<file path="config.mk">
export PLATFORM = asap7
export DESIGN_NAME = bcd_count_2digit
export DESIGN_NICKNAME = d
export VERILOG_FILES = /design/src/rtl/bcd_count_2digit_pkg.sv /design/src/rtl/bcd_count_2digit_sync.sv /design/src/rtl/bcd_count_2digit.sv
export SDC_FILE = /design/constraint.sdc
export NUM_CORES = 1
export LEC_CHECK = 0
export ABC_AREA = 1
export BUFFER_PORTS_ARGS = -buffer_cell BUFx2_ASAP7_75t_R
export CAP_MARGIN = 20
export CELL_PAD_IN_SITES_DETAIL_PLACEMENT = 1
export CELL_PAD_IN_SITES_GLOBAL_PLACEMENT = 1
export CORE_MARGIN = 1
export CORE_UTILIZATION = 49
export CORNER = TC
export DETAILED_ROUTE_END_ITERATION = 8
export HOLD_SLACK_MARGIN = 5.0
export PLACE_DENSITY = 0.84
export SLEW_MARGIN = 30
export SYNTH_ARGS = -nofsm -noshare
export SYNTH_HDL_FRONTEND = slang
export SYNTH_SLANG_ARGS = --single-unit
</file>
<file path="constraint.sdc">
# times in ps, capacitances in fF
create_clock -name clk -period 310 [get_ports clk]
set_input_delay 62 -clock clk [delete_from_list [all_inputs] [get_ports clk]]
set_output_delay 62 -clock clk [all_outputs]
set_load 3 [all_outputs]
</file>
<file path="src/rtl/bcd_count_2digit_pkg.sv">
// Shared definitions for the two-digit BCD counter: digit limit, run-state
// encoding and prescaler sizing / load saturation helpers.
package bcd_count_2digit_pkg;

    localparam logic [3:0] BCD_MAX = 4'd9;

    typedef enum logic {
        ST_STOPPED = 1'b0,
        ST_RUNNING = 1'b1
    } state_t;

    function automatic int presc_width(input int div);
        return $clog2(div);
    endfunction

    // Switch values above 9 are not valid BCD; clamp them to the largest digit.
    function automatic logic [3:0] bcd_sat(input logic [3:0] value);
        return (value > BCD_MAX) ? BCD_MAX : value;
    endfunction

endpackage

</file>
<file path="src/rtl/bcd_count_2digit_sync.sv">
// Input conditioner: SYNC_STAGES-deep synchronizer followed by a registered
// rising-edge detector producing a one-cycle pulse.
module btn_sync_edge
    import bcd_count_2digit_pkg::*;
#(
    parameter int SYNC_STAGES = 2
) (
    input  logic clk,
    input  logic reset,
    input  logic din,
    output logic level,
    output logic rise
);

    logic [SYNC_STAGES-1:0] sync_q, sync_d;
    logic                   prev_q, prev_d;
    logic                   rise_q, rise_d;

    always_comb begin
        sync_d = {sync_q[SYNC_STAGES-2:0], din};
        prev_d = sync_q[SYNC_STAGES-1];
        rise_d = sync_q[SYNC_STAGES-1] & ~prev_q;
    end

    always_ff @(posedge clk or posedge reset) begin
        if (reset) begin
            sync_q <= '0;
            prev_q <= 1'b0;
            rise_q <= 1'b0;
        end else begin
            sync_q <= sync_d;
            prev_q <= prev_d;
            rise_q <= rise_d;
        end
    end

    assign level = sync_q[SYNC_STAGES-1];
    assign rise  = rise_q;

endmodule

</file>
<file path="src/rtl/bcd_count_2digit.sv">
// Two-digit BCD up/down counter with start/stop run state, clear, parallel
// load and a terminal-count pulse on every tick-caused wrap.
module bcd_count_2digit
    import bcd_count_2digit_pkg::*;
#(
    parameter int TICK_DIV    = 100_000_000,
    parameter int SYNC_STAGES = 2
) (
    input  logic       clk,
    input  logic       reset,
    input  logic       start_stop,
    input  logic       clear,
    input  logic       load,
    input  logic       up_down,
    input  logic [3:0] load_ones,
    input  logic [3:0] load_tens,
    output logic [3:0] ones,
    output logic [3:0] tens,
    output logic       running,
    output logic       tc
);

    localparam int               PRE_W    = presc_width(TICK_DIV);
    localparam logic [PRE_W-1:0] PRE_LAST = PRE_W'(TICK_DIV - 1);
    localparam logic [PRE_W-1:0] PRE_ONE  = PRE_W'(1);

    logic ss_rise, clr_rise, ld_rise, count_up;
    logic ss_level_unused, clr_level_unused, ld_level_unused, ud_rise_unused;

    btn_sync_edge #(.SYNC_STAGES(SYNC_STAGES)) u_sync_ss (
        .clk(clk), .reset(reset), .din(start_stop), .level(ss_level_unused), .rise(ss_rise)
    );
    btn_sync_edge #(.SYNC_STAGES(SYNC_STAGES)) u_sync_clr (
        .clk(clk), .reset(reset), .din(clear), .level(clr_level_unused), .rise(clr_rise)
    );
    btn_sync_edge #(.SYNC_STAGES(SYNC_STAGES)) u_sync_ld (
        .clk(clk), .reset(reset), .din(load), .level(ld_level_unused), .rise(ld_rise)
    );
    btn_sync_edge #(.SYNC_STAGES(SYNC_STAGES)) u_sync_ud (
        .clk(clk), .reset(reset), .din(up_down), .level(count_up), .rise(ud_rise_unused)
    );

    state_t           state_q, state_d;
    logic [PRE_W-1:0] pre_q, pre_d;
    logic [3:0]       ones_q, ones_d, tens_q, tens_d;
    logic             tc_q, tc_d;
    logic             tick;

    assign tick = (state_q == ST_RUNNING) && (pre_q == PRE_LAST);

    always_comb begin
        state_d = state_q;
        if (ss_rise) begin
            state_d = (state_q == ST_STOPPED) ? ST_RUNNING : ST_STOPPED;
        end
    end

    // Prescaler restarts whenever the count is disturbed so the first step
    // after a start, clear or load is always a full TICK_DIV period away.
    always_comb begin
        pre_d = (pre_q == PRE_LAST) ? '0 : pre_q + PRE_ONE;
        if (state_q == ST_STOPPED || state_d == ST_STOPPED || clr_rise || ld_rise) begin
            pre_d = '0;
        end
    end

    always_comb begin
        ones_d = ones_q;
        tens_d = tens_q;
        tc_d   = 1'b0;
        if (clr_rise) begin
            ones_d = 4'd0;
            tens_d = 4'd0;
        end else if (ld_rise) begin
            ones_d = bcd_sat(load_ones);
            tens_d = bcd_sat(load_tens);
        end else if (tick) begin
            if (count_up) begin
                if (ones_q == BCD_MAX) begin
                    ones_d = 4'd0;
                    if (tens_q == BCD_MAX) begin
                        tens_d = 4'd0;
                        tc_d   = 1'b1;
                    end else begin
                        tens_d = tens_q + 4'd1;
                    end
                end else begin
                    ones_d = ones_q + 4'd1;
                end
            end else begin
                if (ones_q == 4'd0) begin
                    ones_d = BCD_MAX;
                    if (tens_q == 4'd0) begin
                        tens_d = BCD_MAX;
                        tc_d   = 1'b1;
                    end else begin
                        tens_d = tens_q - 4'd1;
                    end
                end else begin
                    ones_d = ones_q - 4'd1;
                end
            end
        end
    end

    always_ff @(posedge clk or posedge reset) begin
        if (reset) begin
            state_q <= ST_STOPPED;
            pre_q   <= '0;
            ones_q  <= 4'd0;
            tens_q  <= 4'd0;
            tc_q    <= 1'b0;
        end else begin
            state_q <= state_d;
            pre_q   <= pre_d;
            ones_q  <= ones_d;
            tens_q  <= tens_d;
            tc_q    <= tc_d;
        end
    end

    assign ones    = ones_q;
    assign tens    = tens_q;
    assign running = (state_q == ST_RUNNING);
    assign tc      = tc_q;

endmodule
</file>
Word-level counts from Yosys, hierarchy flattened:

Index checks and enable logic that the tools add are counted.

* bits in registers: 51
* output and inout port bits: 10
* word-level logic and storage cells: 71

* $add $sub $neg: 5
* $lt $le $gt $ge: 2
* eq/ne operators: 4
* muxes and demuxes: 28
* bitwise logic cells: 8
* reductions and logical operators: 9

Operator list (count)
* 4-bit 2-to-1 mux: 16
* 27-bit 2-to-1 mux: 2
* 27-bit by 1-bit adder with 27-bit output, second input constant: 1
* 27-bit == test, second input constant: 1
* 1-bit 2-to-1 mux: 10
* 4-bit by 1-bit adder with 4-bit output, second input constant: 2
* 4-bit == test, second input constant: 2
* 4-bit > comparator, second input constant: 2
* 4-bit logical NOT: 2
* 4-bit by 1-bit subtractor with 4-bit output, second input constant: 2
* 1-bit NOT: 5
* 4-bit != test, second input constant: 1
* 4-bit nonzero test: 1
* 1-bit bitwise AND: 3
* 1-bit logical OR: 3
* 3-bit AND reduction: 1
* 3-bit nonzero test: 1
* 1-bit logical AND: 1

Longest topological paths before layout:

Gate-level depths: netlist of the first run.

* depth in word-level cells: 7
* gate-level depth with buffers: 10
* depth with buffers taken out: 9

Modules after synthesis:

Synthesis of the first run repeated with hierarchy kept, for this count alone.

* cell total of the unflattened synthesis: 368
* area, all modules: 48.537 sq um

By module, submodules not included
* bcd_count_2digit: times used 1, cells each 324, area each 40.722 sq um, seq. area each 14.026 sq um
* btn_sync_edge: times used 4, cells each 11, area each 1.954 sq um, seq. area each 1.516 sq um

Worst setup path after synthesis of the first run:

No wires, ideal clock.

* kind: register -> register
* start point: reg ones_q[0] (netlist: ones[0])
* end point: reg tens_q[3] (netlist: tens[3])
* arrival: 259.1 ps
* setup slack: 27.0 ps
* cell stages (with the launch flop): 7
* clock period less this slack: 283.0 ps
* cells stage by stage: DFFASRHQNx1 > INVx3 > AND4x2 > AOI211x1 > AOI21x1 > NAND2x1 > NAND2x1

* cells in the longest elaborated chain, start to end: 3
* elaborated cells on any way between the ends: 5
* those cells by class: eq/ne (2); reduce/logical (3)

RTL lines
* start: declaration: line bcd_count_2digit.sv:45 `logic [3:0] ones_q, ones_d, tens_q, tens_d;`
* start signal: assignment: line bcd_count_2digit.sv:116 `ones_q <= ones_d;`
* 4-bit == test or 4-bit logical NOT (tied branches): line bcd_count_2digit.sv:79, bcd_count_2digit.sv:91
* 4-bit != test (no source line) or 4-bit nonzero test (tied branches)
* 3-bit AND reduction (no source line) (*)
* end signal: assignment: line bcd_count_2digit.sv:117 `tens_q <= tens_d;`
* end: declaration: line bcd_count_2digit.sv:45

Mark *: on every way between the ends. The rest lies on a longest branch, timed or not.
A chain may end at the register's enable or synchronous reset.

Final worst setup path of the first run:

* start point: reg pre_q[2]
* end point: reg pre_q[23]

* cells in the longest elaborated chain, start to end: 3
* elaborated cells on any way between the ends: 4
* those cells by class: add/sub (1); eq/ne (1); mux (2)

RTL lines
* start: declaration: line bcd_count_2digit.sv:44 `logic [PRE_W-1:0] pre_q, pre_d;`
* start signal: assignment: line bcd_count_2digit.sv:115 `pre_q <= pre_d;`
* 27-bit by 1-bit adder with 27-bit output or 27-bit == test (tied branches): line bcd_count_2digit.sv:61 `pre_d = (pre_q == PRE_LAST) ? '0 : pre_q + PRE_ONE;`
* 27-bit 2-to-1 mux (*): line bcd_count_2digit.sv:61
* 27-bit 2-to-1 mux (*): line bcd_count_2digit.sv:62 `if (state_q == ST_STOPPED || state_d == ST_STOPPED || clr_rise || ld_rise) begin`
* net pre_d[23]: line bcd_count_2digit.sv:44

The timed path passes the listed nets; every way through them passes the cells marked *.

==> summary.md, run 1 <==
| Metric | Value |
|---|---|
| Tcrit/Tclk final | 0.955 |
| Status | completed |
| Site row count | 35 |
| Io pins | 24 |
| Post-cts sizing count | 0 |
| Core Area | between 90 and 100 um2 |
| DRT iter0 DRCs | 46 |
| Fmax | around 3400 MHz |
| CTS clock-pin slew for the worst setup and hold paths | about 44 ps |
| Hold WS | 13.7 ps |
| IO Port Bufs | 23 |
| #FFs+latches synth | about 50 |
| Avg Cell Area, Syn | approximately 0.13 um2 |
| Slowest CP cell | DFFASRHQNx1 |
| Buf+Inv Stages, Crit Path | 1 |
| Antenna Cells | 0 |
| Setup TNS | 0 ps |
| Critical Path Max Stage Delay | roughly 77 ps |
| Initial Utilization | 0.507 |
| Post-synthesis cell type count | 33 |
| Crit-path leading delay family | simple AND/OR/NAND/NOR gates |
| Largest net degree at the start of global routing | 52 |
| Crit-path cells | NOR2x1 > NAND2x1 > NOR2x2 > NAND2x2 > INVx3 > NAND2x2 > NOR2x1 > NAND2x1 > AND3x1 |
| Postcts setup bufs | 0 |
| CP startpoint kind | flip-flop |
| Pre-antenna DRT Iters | 2 |
| Final worst setup slack | ~14 ps |
| Kind of critical path | reg -> reg |
| Slew @ Worst Pin | 156 ps |
| Htree depth | 2 |
| First-pass GRT wire length | 1480 um |
| Leak | 35.4 nW |
| R2R depth | 9 |
| Root buf cell | BUFx2 |
| Power density over cell area | just over 8000 mW/mm2 |
| Slew margin rel. | 0.513 |
| Vias in the first global route | about 3200 |
| RSZ-0062 raised after global routing | false |
| Seq/Total Area, Yosys | 0.415 |
| Total congestion overflow | 0 |
| Hold WC Path Type | in -> reg |
| Clock insertion delay at the later pin of the skew report | between 50 and 60 ps |
| Syn Inst Count | approximately 350 |
| Chip width | about 12 um |
| Max_cap viols | 0 |
| Synth area leaders | DFFASRHQNx1 (41%), NAND2x1 (11%), NOR2x1 (9.2%) |
| Setup Viol. Count Final | 0 |
| Clock Tree Buf Depth | 2 |
| Total Wirelength | 876 um |
| Worst Path Arrival | around 340 ps |
| Syn. warnings | 1 |
| Largest fanout on the critical path | 6 |
| Layout cell share with drive strength beyond 1 | 0.234 |
| Layout Area Growth over Synthesis | 16.1% |
| Vias per cell | around 6.2 |
| GRT Total Usage | 0.0817 |
| DR WL/cell | between 1.5 and 2 um |
| CTS Buf Count | 5 |
| Crit. path cell count | 9 |
| Die ar. | 138 um2 |
| Antenna-violating nets left | 0 |
| # DRC | 0 |
| Dpl hpwl | ~700 um |
| Via count | roughly 3200 |
| CP required | 356 ps |
| CP Capture Type | flip-flop |
| Worst VDD drop | 0.00308 V |
| Slew Viols, Final | 0 |
| Worst Hold Depth | 2 |
| Overall die height | ~12 um |
| Hold Vio Cnt, Final | 0 |
| Clk_skew | 6.79 ps |
| Min Tclk post-route | between 200 and 300 ps |
| Gpl congestion | 0.527 |
| Area fraction of the dominant cell type after synthesis | 0.415 |
| Clk sinks | between 50 and 60 |
| Final net count | roughly 460 |
| CTS tree | built |
| Post-Syn Area | approximately 47 um2 |
| Yosys top cell by area | DFFASRHQNx1 |
| Worst slack, placed | roughly 18 ps |
[registers in the layout, indices dropped and copies added, names as in the netlist, 2 cells and up]
signal,cells
pre_q,27
ones,4
tens,4
u_sync_clr.sync_q,2
u_sync_ld.sync_q,2
u_sync_ss.sync_q,2
u_sync_ud.sync_q,2
[worst paths after layout]
kind	startpoint	to	slack (ps)
min in group asynchronous	reset	pre_q[25]	43
setup / recovery	pre_q[2]	pre_q[23]	14
hold / removal	start_stop	u_sync_ss.sync_q[0]	14
setup reg to reg	pre_q[2]	pre_q[23]	14
max in group asynchronous	reset	u_sync_ld.rise	225
hold reg to reg	u_sync_ld.sync_q[0]	u_sync_ld.sync_q[1]	42
[cell families after synthesis]
logic type	synth area share
buf+inv	0.0691
compound gates	0.134
other cells	0.000938
simple gates	0.364
xor+xnor	0.0172
flops	0.415
[repair_timing]
action / in CTS / in global routing
hold buffers: 4 / 0
endpoints found under the hold margin: 4 / 0
setup endpoints to repair: 0 / 0
[metrics by stage]
step / power [W] / cells / area (um2) / util
2_1_floorplan: 0.000311 / 401 / 48.8 / -
3_3_place_gp: 0.000340 / 502 / 53.0 / 0.577
3_5_place_dp: 0.000343 / 502 / 53.0 / 0.577
4_1_cts: 0.000439 / 514 / 54.1 / 0.589
5_1_grt: 0.000455 / 514 / 54.1 / 0.589
6_report: 0.000438 / 514 / 54.1 / 0.589
[cell usage after synthesis]
cell type,instances
NAND2x2,2
TIEHIx1,1
BUFx3,1
AND2x4,1
INVx3,2
BUFx4f,2
AOI211x1,1
DFFASRHQNx1,51
AO21x1,17
NAND2x1,57
NOR3x1,6
OAI21x1,19
BUFx2,2
AND2x2,22
XOR2x2,4
OR2x2,4
OR3x1,4
AO32x1,1
AOI21x1,12
BUFx12f,1
BUFx6f,1
NOR2x2,2
XNOR2x2,1
AND3x1,24
OA21x2,7
AND4x2,1
NOR2x1,49
INVx1,39
INVx2,6
AND4x1,5
INVx8,1
NAND3x1,4
OAI22x1,1
[power breakdown]
| part | internal [W] | switching (W) |
|---|---|---|
| sequential | 0.000146 | 0.0000184 |
| combinational | 0.0000669 | 0.000107 |
| clock | 0.0000412 | 0.0000580 |
| total | 0.000254 | 0.000184 |
[metal layers]
layer,vias to the layer above,track usage,wire [um]
M7,-,0,0
M6,0,0,0
M5,0,0.0179,16
M4,18,0.0146,55
M3,127,0.189,479
M2,1790,0.172,324
M1,1241,-,-
[area by class of cell]
| type | count | area [um2] |
|---|---|---|
| fill | 708 | 37.7 |
| multi-input combinational | 244 | 24.0 |
| sequential | 51 | 19.3 |
| timing repair buffer | 42 | 3.34 |
| inverter | 48 | 2.36 |
| tie | 51 | 2.23 |
| tap | 70 | 2.04 |
| clock buffer | 8 | 0.787 |
[placed cells by master, fill, tap and decap left out]
| cell type | netlist | final |
|---|---|---|
| NOR2x2 | 2 | 2 |
| BUFx3 | 1 | 14 |
| XOR2x2 | 4 | 4 |
| OR3x1 | 4 | 4 |
| AND2x2 | 22 | 22 |
| AND4x2 | 1 | 1 |
| OAI22x1 | 1 | 1 |
| AO32x1 | 1 | 1 |
| BUFx8 | 0 | 2 |
| OR2x2 | 4 | 4 |
| NAND2x1 | 57 | 57 |
| BUFx6f | 1 | 1 |
| NAND2x2 | 2 | 2 |
| INVx1 | 39 | 38 |
| NAND3x1 | 4 | 4 |
| INVx2 | 6 | 7 |
| DFFASRHQNx1 | 51 | 51 |
| XNOR2x2 | 1 | 1 |
| AOI21x1 | 12 | 12 |
| INVx8 | 1 | 1 |
| TIEHIx1 | 1 | 51 |
| AOI211x1 | 1 | 1 |
| AO21x1 | 17 | 17 |
| OA21x2 | 7 | 7 |
| INVx3 | 2 | 2 |
| OAI21x1 | 19 | 19 |
| AND4x1 | 5 | 5 |
| NOR2x1 | 49 | 49 |
| AND2x4 | 1 | 1 |
| AND3x1 | 24 | 24 |
| NOR3x1 | 6 | 6 |
| BUFx2 | 2 | 33 |
No activity file was read; power rests on OpenSTA's default activity.
==> run 2: changes to the inputs <==
--- a/config.mk
+++ b/config.mk
@@ -5,7 +5,6 @@
 export SDC_FILE = /design/constraint.sdc
 export NUM_CORES = 1
 export LEC_CHECK = 0
-export ABC_AREA = 1
 export BUFFER_PORTS_ARGS = -buffer_cell BUFx2_ASAP7_75t_R
 export CAP_MARGIN = 20
 export CELL_PAD_IN_SITES_DETAIL_PLACEMENT = 1
@@ -15,7 +14,7 @@
 export CORNER = TC
 export DETAILED_ROUTE_END_ITERATION = 8
 export HOLD_SLACK_MARGIN = 5.0
-export PLACE_DENSITY = 0.84
+export PLACE_DENSITY = 0.83
 export SLEW_MARGIN = 30
 export SYNTH_ARGS = -nofsm -noshare
 export SYNTH_HDL_FRONTEND = slang
==> run 2 against run 1 <==
  * The flow now finishes with violations (negative setup slack)
  * Setup slack worse by 15 ps
  * Critical endpoint is now ones[2]
  * Largest power group is now sequential cells
  * Utilization is 4.3 points higher
  * Critical path type unchanged
  * Fmax is 4.8% lower
  * Clock-buffer cell count is 3 lower
  * Routed wire length is 0.57% lower
==> summary.md, run 2 <==
| Metric | Value |
|---|---|
| Crit-path leading delay family | simple AND/OR/NAND/NOR gates (unchanged) |
| Register area | 19.3 um2 (unchanged) |
| Crit path launch | pre_q[2] (unchanged) |
| Most frequent CP cell | OR5x1 |
| Tot Pwr | 0.000411 W (was 0.000438 W) |
| Critical R2R Launch | pre_q[2] (unchanged) |
| Root buf cell | BUFx2 (unchanged) |
| Kind of critical path | reg -> reg (unchanged) |
| Critical Path End | ones[2] (was pre_q[23]) |
| GR Layer Usage M3 | 0.186 (was 0.189) |
| Gr busiest metal | M2 (was M3) |
| Final Util | 0.632 (was 0.589) |
| Clk sinks | 51 (unchanged) |
| Hold Vio Cnt, Final | 0 (unchanged) |
| CP Capture Type | flip-flop (unchanged) |
| Min Tclk post-route | 311 ps (was 296 ps) |
| CP required | 349 ps (was 356 ps) |
| Hold WC Path Type | in -> reg (unchanged) |
| Leak | 38.5 nW (was 35.4 nW) |
| Clock Tree Buf Depth | 2 (unchanged) |
| Filler instances | 608 (was 708) |
| Crit-path cells | OR5x1 > BUFx3 > OR5x1 > OR5x1 > AO31x2 > NAND3x1 (was NOR2x1 > NAND2x1 > NOR2x2 > NAND2x2 > INVx3 > NAND2x2 > NOR2x1 > NAND2x1 > AND3x1) |
| Post-synth top cells | DFFASRHQNx1 (51), INVx1 (27), AND3x1 (23), NAND2x1 (23), AND2x2 (16) (was NAND2x1 (57), DFFASRHQNx1 (51), NOR2x1 (49), INVx1 (39), AND3x1 (24)) |
| Fmax | 3210 MHz (was 3380 MHz) |
| Largest reg by FF count | pre_q (unchanged) |
| RR Endpoint | ones[2] (was pre_q[23]) |
| Pre-antenna DRT Iters | 3 (was 2) |
| Final net count | 410 (was 457) |
| Max_cap viols | 0 (unchanged) |
| Clock insertion delay at the later pin of the skew report | 60 ps (was 58 ps) |
| Slew @ Worst Pin | 130 ps (was 156 ps) |
| CTS tree | built (unchanged) |
| Die ar. | 125 um2 (was 138 um2) |
| Crit. path cell count | 6 (was 9) |
| Initial Utilization | 0.510 (was 0.507) |
| #FFs+latches synth | 51 (unchanged) |
| CP startpoint kind | flip-flop (unchanged) |
| Setup TNS | -2.74 ps (was 0 ps) |
| CTS clock-pin slew for the worst setup and hold paths | 49 ps (was 44 ps) |
| Critical Path Max Stage Delay | 72 ps (was 77 ps) |
| DRT iter0 DRCs | 74 (was 46) |
| GRT Total Usage | 0.0866 (was 0.0817) |
| Overall die height | 11.2 um (was 11.8 um) |
| Yosys top cell by area | DFFASRHQNx1 (unchanged) |
| Worst VDD drop | 0.00268 V (was 0.00308 V) |
| Chip width | 11.2 um (was 11.8 um) |
| Worst Path Arrival | 350 ps (was 342 ps) |
| Layout Area Growth over Synthesis | 24.1% (was 16.1%) |
| IO Port Bufs | 23 (unchanged) |
| M4 usage | 0.0172 (was 0.0146) |
| Final worst setup slack | -1.18 ps (was 13.8 ps) |
| Layout cell share with drive strength beyond 1 | 0.373 (was 0.234) |
| Largest fanout on the critical path | 6 (unchanged) |
| First-pass GRT wire length | 1410 um (was 1480 um) |
| Post-Syn Area | 41.5 um2 (was 46.6 um2) |
| Io pins | 24 (unchanged) |
| Setup Viol. Count Final | 3 (was 0) |
| Commonest non-fill, non-tap cells in the layout | DFFASRHQNx1 (51), TIEHIx1 (51), BUFx3 (45) (was NAND2x1 (57), DFFASRHQNx1 (51), TIEHIx1 (51)) |
| Post-synthesis cell type count | 30 (was 33) |
| RSZ-0062 raised after global routing | true (was false) |
| Failing checks | negative setup slack |
| Power density over cell area | 7990 mW/mm2 (was 8090 mW/mm2) |
| Clk_skew | 8.08 ps (was 6.79 ps) |
| Async SR Flop Fraction | 1.00 (unchanged) |
| Tcrit/Tclk final | 1.00 (was 0.955) |
| Syn Inst Count | 279 (was 351) |
| Seq/Total Area, Yosys | 0.466 (was 0.415) |
| Antenna-violating nets left | 0 (unchanged) |
| Dpl hpwl | 648 um (was 706 um) |
| Slew margin rel. | 0.593 (was 0.513) |
| Register-to-register setup slack | -1 ps (was 14 ps) |
| DR WL/cell | 1.88 um (was 1.70 um) |
| Via count | 3048 (was 3176) |
| Buf+Inv Stages, Crit Path | 1 (unchanged) |
| Htree depth | 2 (unchanged) |
| Antenna Cells | 0 (unchanged) |
| # DRC | 0 (unchanged) |
| Most frequent cell after synthesis | DFFASRHQNx1 (was NAND2x1) |
| CTS Buf Count | 5 (unchanged) |
| R2R depth | 6 (was 9) |
| Synth area leaders | DFFASRHQNx1 (47%), AND3x1 (4.9%), NAND2x1 (4.9%) (was DFFASRHQNx1 (41%), NAND2x1 (11%), NOR2x1 (9.2%)) |
| Area fraction of the dominant cell type after synthesis | 0.466 (was 0.415) |
| Total congestion overflow | 0 (unchanged) |
| Max FFs per register | 27 (unchanged) |
| Largest net degree at the start of global routing | 31 (was 52) |
| Vias per cell | 6.58 (was 6.18) |
| Synth Flop Type | DFFASRHQNx1 (unchanged) |
| Syn. warnings | 1 (unchanged) |
| Core Area | 81.3 um2 (was 91.9 um2) |
| Status | finished, violations left (was completed) |
| Vias in the first global route | 2985 (was 3154) |
| Slew Viols, Final | 0 (unchanged) |
| M2 usage in global routing | 0.196 (was 0.172) |
| Avg Cell Area, Syn | 0.149 um2 (was 0.133 um2) |
| Gpl congestion | 0.558 (was 0.527) |
| Area occupied by multi-input gates | 19.7 um2 (was 24.0 um2) |
| Slowest CP cell | DFFASRHQNx1 (unchanged) |
| Total Wirelength | 871 um (was 876 um) |
| Site row count | 33 (was 35) |
-- run 2: cell count changes after synthesis, sizes merged, moves of 11 or more --
| cell | previous run | this run |
|---|---|---|
| NOR2 | 51 | 6 |
| OR5 | 0 | 11 |
| AO21 | 17 | 5 |
| NAND2 | 59 | 23 |
| INV | 48 | 27 |
| OR4 | 0 | 11 |
-- run 2: cell type report --
type                    count  share of cell area
clock inverters             3             0.00454
well taps                  66              0.0374
multi-input cells         184               0.382
inverters                  27              0.0232
clock buffers               5             0.00709
repair buffers             76               0.126
flip-flops and latches     51               0.376
tie cells                  51              0.0434
-- run 2: timing repair --
action	4_1_cts	5_1_grt
setup buffers	3	10
gates resized for setup	1	1
pin swaps	2	7
setup endpoints to repair	6	7
endpoints found under the hold margin	4	0
hold buffers	4	0
-- run 2: metrics by stage --
stage               hold WS (ps)  area (um2)  std cells  worst slack, ps
global route                5.89        51.4        463            -6.82
detailed placement          47.7        49.3        438            0.147
floorplan                   46.6        43.7        329            -21.2
CTS                         9.19        50.4        453             1.23
global placement            47.1        49.3        438             6.12
finish                      10.5        51.4        463            -1.18
-- run 2: worst min-delay path by stage --
| stage | start | to | slack, ps | cells after the start |
|---|---|---|---|---|
| 2_1_floorplan | u_sync_clr.sync_q[0] | u_sync_clr.sync_q[1] | 47 | 1 |
| 3_3_place_gp | u_sync_ss.sync_q[0] | u_sync_ss.sync_q[1] | 47 | 1 |
| 3_5_place_dp | u_sync_ud.sync_q[0] | u_sync_ud.sync_q[1] | 48 | 1 |
| 4_1_cts | start_stop | u_sync_ss.sync_q[0] | 9 | 2 |
| 5_1_grt | clear | u_sync_clr.sync_q[0] | 6 | 2 |
| 6_report | clear | u_sync_clr.sync_q[0] | 10 | 2 |
-- run 2: logic make-up after synthesis --
family | Yosys count | synth area share
compound gates | 51 | 0.154
xor+xnor | 11 | 0.0426
buf+inv | 43 | 0.0587
flops | 51 | 0.466
other cells | 1 | 0.00106
simple gates | 122 | 0.278
-- run 2: per-layer routing --
layer	vias to the layer above	wire length, um
M1	1159	-
M2	1723	340
M3	143	458
M4	23	51
M5	0	20
M6	0	0
M7	-	0
-- run 2: report_power, final --
| group | switching (W) | internal [W] | total, W |
|---|---|---|---|
| clock | 0.0000635 | 0.0000210 | 0.0000845 |
| combinational | 0.0000859 | 0.0000742 | 0.000160 |
| sequential | 0.0000199 | 0.000146 | 0.000166 |
==> run 3: changes to the inputs <==
--- a/config.mk
+++ b/config.mk
@@ -10,11 +10,11 @@
 export CELL_PAD_IN_SITES_DETAIL_PLACEMENT = 1
 export CELL_PAD_IN_SITES_GLOBAL_PLACEMENT = 1
 export CORE_MARGIN = 1
-export CORE_UTILIZATION = 49
+export CORE_UTILIZATION = 44
 export CORNER = TC
 export DETAILED_ROUTE_END_ITERATION = 8
 export HOLD_SLACK_MARGIN = 5.0
-export PLACE_DENSITY = 0.83
+export PLACE_DENSITY = 0.79
 export SLEW_MARGIN = 30
 export SYNTH_ARGS = -nofsm -noshare
 export SYNTH_HDL_FRONTEND = slang
==> constraint.sdc (replaced) <==
# times in ps, capacitances in fF
create_clock -name clk -period 270 [get_ports clk]
set_input_delay 54 -clock clk [delete_from_list [all_inputs] [get_ports clk]]
set_output_delay 54 -clock clk [all_outputs]
set_load 3 [all_outputs]
==> run 3 against run 2 <==
  * The flow still finishes with violations (negative setup slack)
  * Routed wire length grew 12%
  * Final cell count grew 7.8%
  * Clock skew shrank 0.54 ps
  * Via count grew 8.9%
  * Fmax grew 0.53%
  * Hold slack gained 6.7 ps
  * Clock-buffer cell count is the same
  * Utilization shrank 3.1 points
==> summary.md, run 3 (same netlist as run 2, synthesis figures left out) <==
| Metric | Value |
|---|---|
| CP Capture Type | flip-flop (unchanged) |
| Hold WC Path Type | in -> reg (unchanged) |
| Critical Path Max Stage Delay | 70 ps (was 72 ps) |
| Crit path launch | pre_q[3] (was pre_q[2]) |
| Layout Area Growth over Synthesis | 32.5% (was 24.1%) |
| Total congestion overflow | 0 (unchanged) |
| GRT Total Usage | 0.0870 (was 0.0866) |
| Seq pwr share | 0.351 (was 0.405) |
| Crit. path cell count | 6 (unchanged) |
| Pre-antenna DRT Iters | 2 (was 3) |
| Via count | 3319 (was 3048) |
| RSZ-0062 raised after global routing | true (unchanged) |
| Commonest non-fill, non-tap cells in the layout | BUFx3 (67), DFFASRHQNx1 (51), TIEHIx1 (51) (was DFFASRHQNx1 (51), TIEHIx1 (51), BUFx3 (45)) |
| Power density over cell area | 9350 mW/mm2 (was 7990 mW/mm2) |
| Htree depth | 2 (unchanged) |
| Root buf cell | BUFx2 (unchanged) |
| Clk pwr share | 0.214 (was 0.206) |
| Die ar. | 137 um2 (was 125 um2) |
| Clock insertion delay at the later pin of the skew report | 61 ps (was 60 ps) |
| Initial Utilization | 0.454 (was 0.510) |
| Antenna Cells | 0 (unchanged) |
| Setup Viol. Count Final | 28 (was 3) |
| CTS tree | built (unchanged) |
| Largest fanout on the critical path | 7 (was 6) |
| Worst slack, placed | -43.7 ps (was 0.147 ps) |
| Comb power frac | 0.436 (was 0.390) |
| CP required | 314 ps (was 349 ps) |
| Switching share of total power | 0.412 (about the same) |
| Status | finished, violations left (unchanged) |
| Max FFs per register | 27 (unchanged) |
| Max_cap viols | 0 (unchanged) |
| Worst Hold Depth | 3 (was 2) |
| Io pins | 24 (unchanged) |
| IO Port Bufs | 23 (unchanged) |
| Final Util | 0.601 (was 0.632) |
| Filler instances | 667 (was 608) |
| Crit-path leading delay family | simple AND/OR/NAND/NOR gates (unchanged) |
| R2R depth | 6 (unchanged) |
| Leak | 44.5 nW (was 38.5 nW) |
| Vias per cell | 6.65 (was 6.58) |
| Total Wirelength | 973 um (was 871 um) |
| # DRC | 0 (unchanged) |
| Psw | 0.000212 W (was 0.000169 W) |
| Critical R2R Launch | pre_q[3] (was pre_q[2]) |
| Final worst setup slack | -39.5 ps (was -1.18 ps) |
| CTS clock-pin slew for the worst setup and hold paths | 55 ps (was 49 ps) |
| Min Tclk post-route | 310 ps (was 311 ps) |
| Gpl congestion | 0.551 (was 0.558) |
| Core Area | 91.3 um2 (was 81.3 um2) |
| Crit-path cells | OR5x1 > OR4x2 > BUFx3 > OR4x1 > NAND2x1 > AND3x1 (was OR5x1 > BUFx3 > OR5x1 > OR5x1 > AO31x2 > NAND3x1) |
| Largest reg by FF count | pre_q (unchanged) |
| Setup TNS | -762 ps (was -2.74 ps) |
| Most common cell after layout, fill and taps aside | BUFx3 |
| Tot Pwr | 0.000514 W (was 0.000411 W) |
| Antenna-violating nets left | 0 (unchanged) |
| Clock Tree Buf Depth | 2 (unchanged) |
| Failing checks | negative setup slack (unchanged) |
| Chip width | 11.7 um (was 11.2 um) |
| Slew @ Worst Pin | 88.8 ps (was 130 ps) |
| CP startpoint kind | flip-flop (unchanged) |
| Worst Path Arrival | 354 ps (was 350 ps) |
| Clk sinks | 51 (unchanged) |
| Layout cell share with drive strength beyond 1 | 0.422 (was 0.373) |
| Buf+Inv Stages, Crit Path | 1 (unchanged) |
| Slew margin rel. | 0.722 (was 0.593) |
| Internal | 0.000302 W (was 0.000242 W) |
| Hold Startpoint | load (was clear) |
| Largest net degree at the start of global routing | 44 (was 31) |
| First-pass GRT wire length | 1540 um (was 1410 um) |
| DR WL/cell | 1.95 um (was 1.88 um) |
| Worst VDD drop | 0.00316 V (was 0.00268 V) |
| Final net count | 442 (was 410) |
| Tcrit/Tclk final | 1.15 (was 1.00) |
| Dpl hpwl | 657 um (was 648 um) |
| CTS Buf Count | 5 (unchanged) |
| Slew Viols, Final | 0 (unchanged) |
| DRT iter0 DRCs | 74 (unchanged) |
| Vias in the first global route | 3169 (was 2985) |
| Kind of critical path | reg -> reg (unchanged) |
| Hold Vio Cnt, Final | 0 (unchanged) |
| Site row count | 35 (was 33) |
| Fmax | 3230 MHz (was 3210 MHz) |
| Overall die height | 11.7 um (was 11.2 um) |
| Clk_skew | 7.54 ps (was 8.08 ps) |
| Slowest CP cell | DFFASRHQNx1 (unchanged) |
run 3: changes by cell type in the layout (fill, tap and decap cells not counted), moves of 2 or more:
cell and change:
INVx3 -2, BUFx3 +22, BUFx2 +6, BUFx6f +4
run 3: path summary, 6_finish.rpt:
kind                                         to  slack [ps]
min                         u_sync_ld.sync_q[0]          17
min in group asynchronous  u_sync_clr.sync_q[1]          22
max in group asynchronous             pre_q[15]         167
max                                   pre_q[24]         -40
min reg2reg                 u_sync_ud.sync_q[1]          38
max reg2reg                           pre_q[24]         -40
run 3: routing by layer:
layer  part of all wire  wire, um  vias to the layer above  track usage
M1                    -         -                     1223            -
M2                 0.37       356                     1907        0.195
M3                 0.54       528                      169        0.194
M4                0.075        73                       20       0.0141
M5                0.015        15                        0       0.0167
M6                    0         0                        0            0
M7                    0         0                        -            0
run 3: what timing repair did:
item	CTS	global route
setup buffers	13	9
pin swaps	23	18
hold endpoints to repair	12	0
gates resized for setup	7	5
hold buffers	10	0
endpoints found under the setup margin	29	31
run 3: metrics by stage:
stage	hold WS [ps]	cell area (um2)	cells
final	17.2	54.9	499
after global routing	12.3	54.9	499
after CTS	14.8	54.0	491
after detailed placement	47.5	51.0	460
after global placement	47.2	51.0	460
after floorplan	43.6	43.8	329
run 3: cell type report:
cell class	instances	area, um2	area share
Timing Repair Buffer	108	9.43	0.172
Tap cell	70	2.04	0.0372
Multi-Input combinational cell	184	19.8	0.360
Tie cell	51	2.23	0.0406
Inverter	27	1.20	0.0218
Clock inverter	3	0.539	0.00982
Sequential cell	51	19.3	0.352
Clock buffer	5	0.365	0.00664
run 3: power by group through the flow:
stage	clock network (W)	registers, W	logic [W]
2_1_floorplan	0	0.000184	0.000155
3_5_place_dp	0	0.000193	0.000197
3_3_place_gp	0	0.000192	0.000194
4_1_cts	0.000111	0.000180	0.000217
5_1_grt	0.000117	0.000181	0.000233
6_report	0.000110	0.000180	0.000224
run 3: worst register-to-register path, stage delays in order (launching register included):
cell,delay (ps)
DFFASRHQNx1,70
OR5x1,55
OR4x2,58
BUFx3,29
OR4x1,43
NAND2x1,13
AND3x1,25
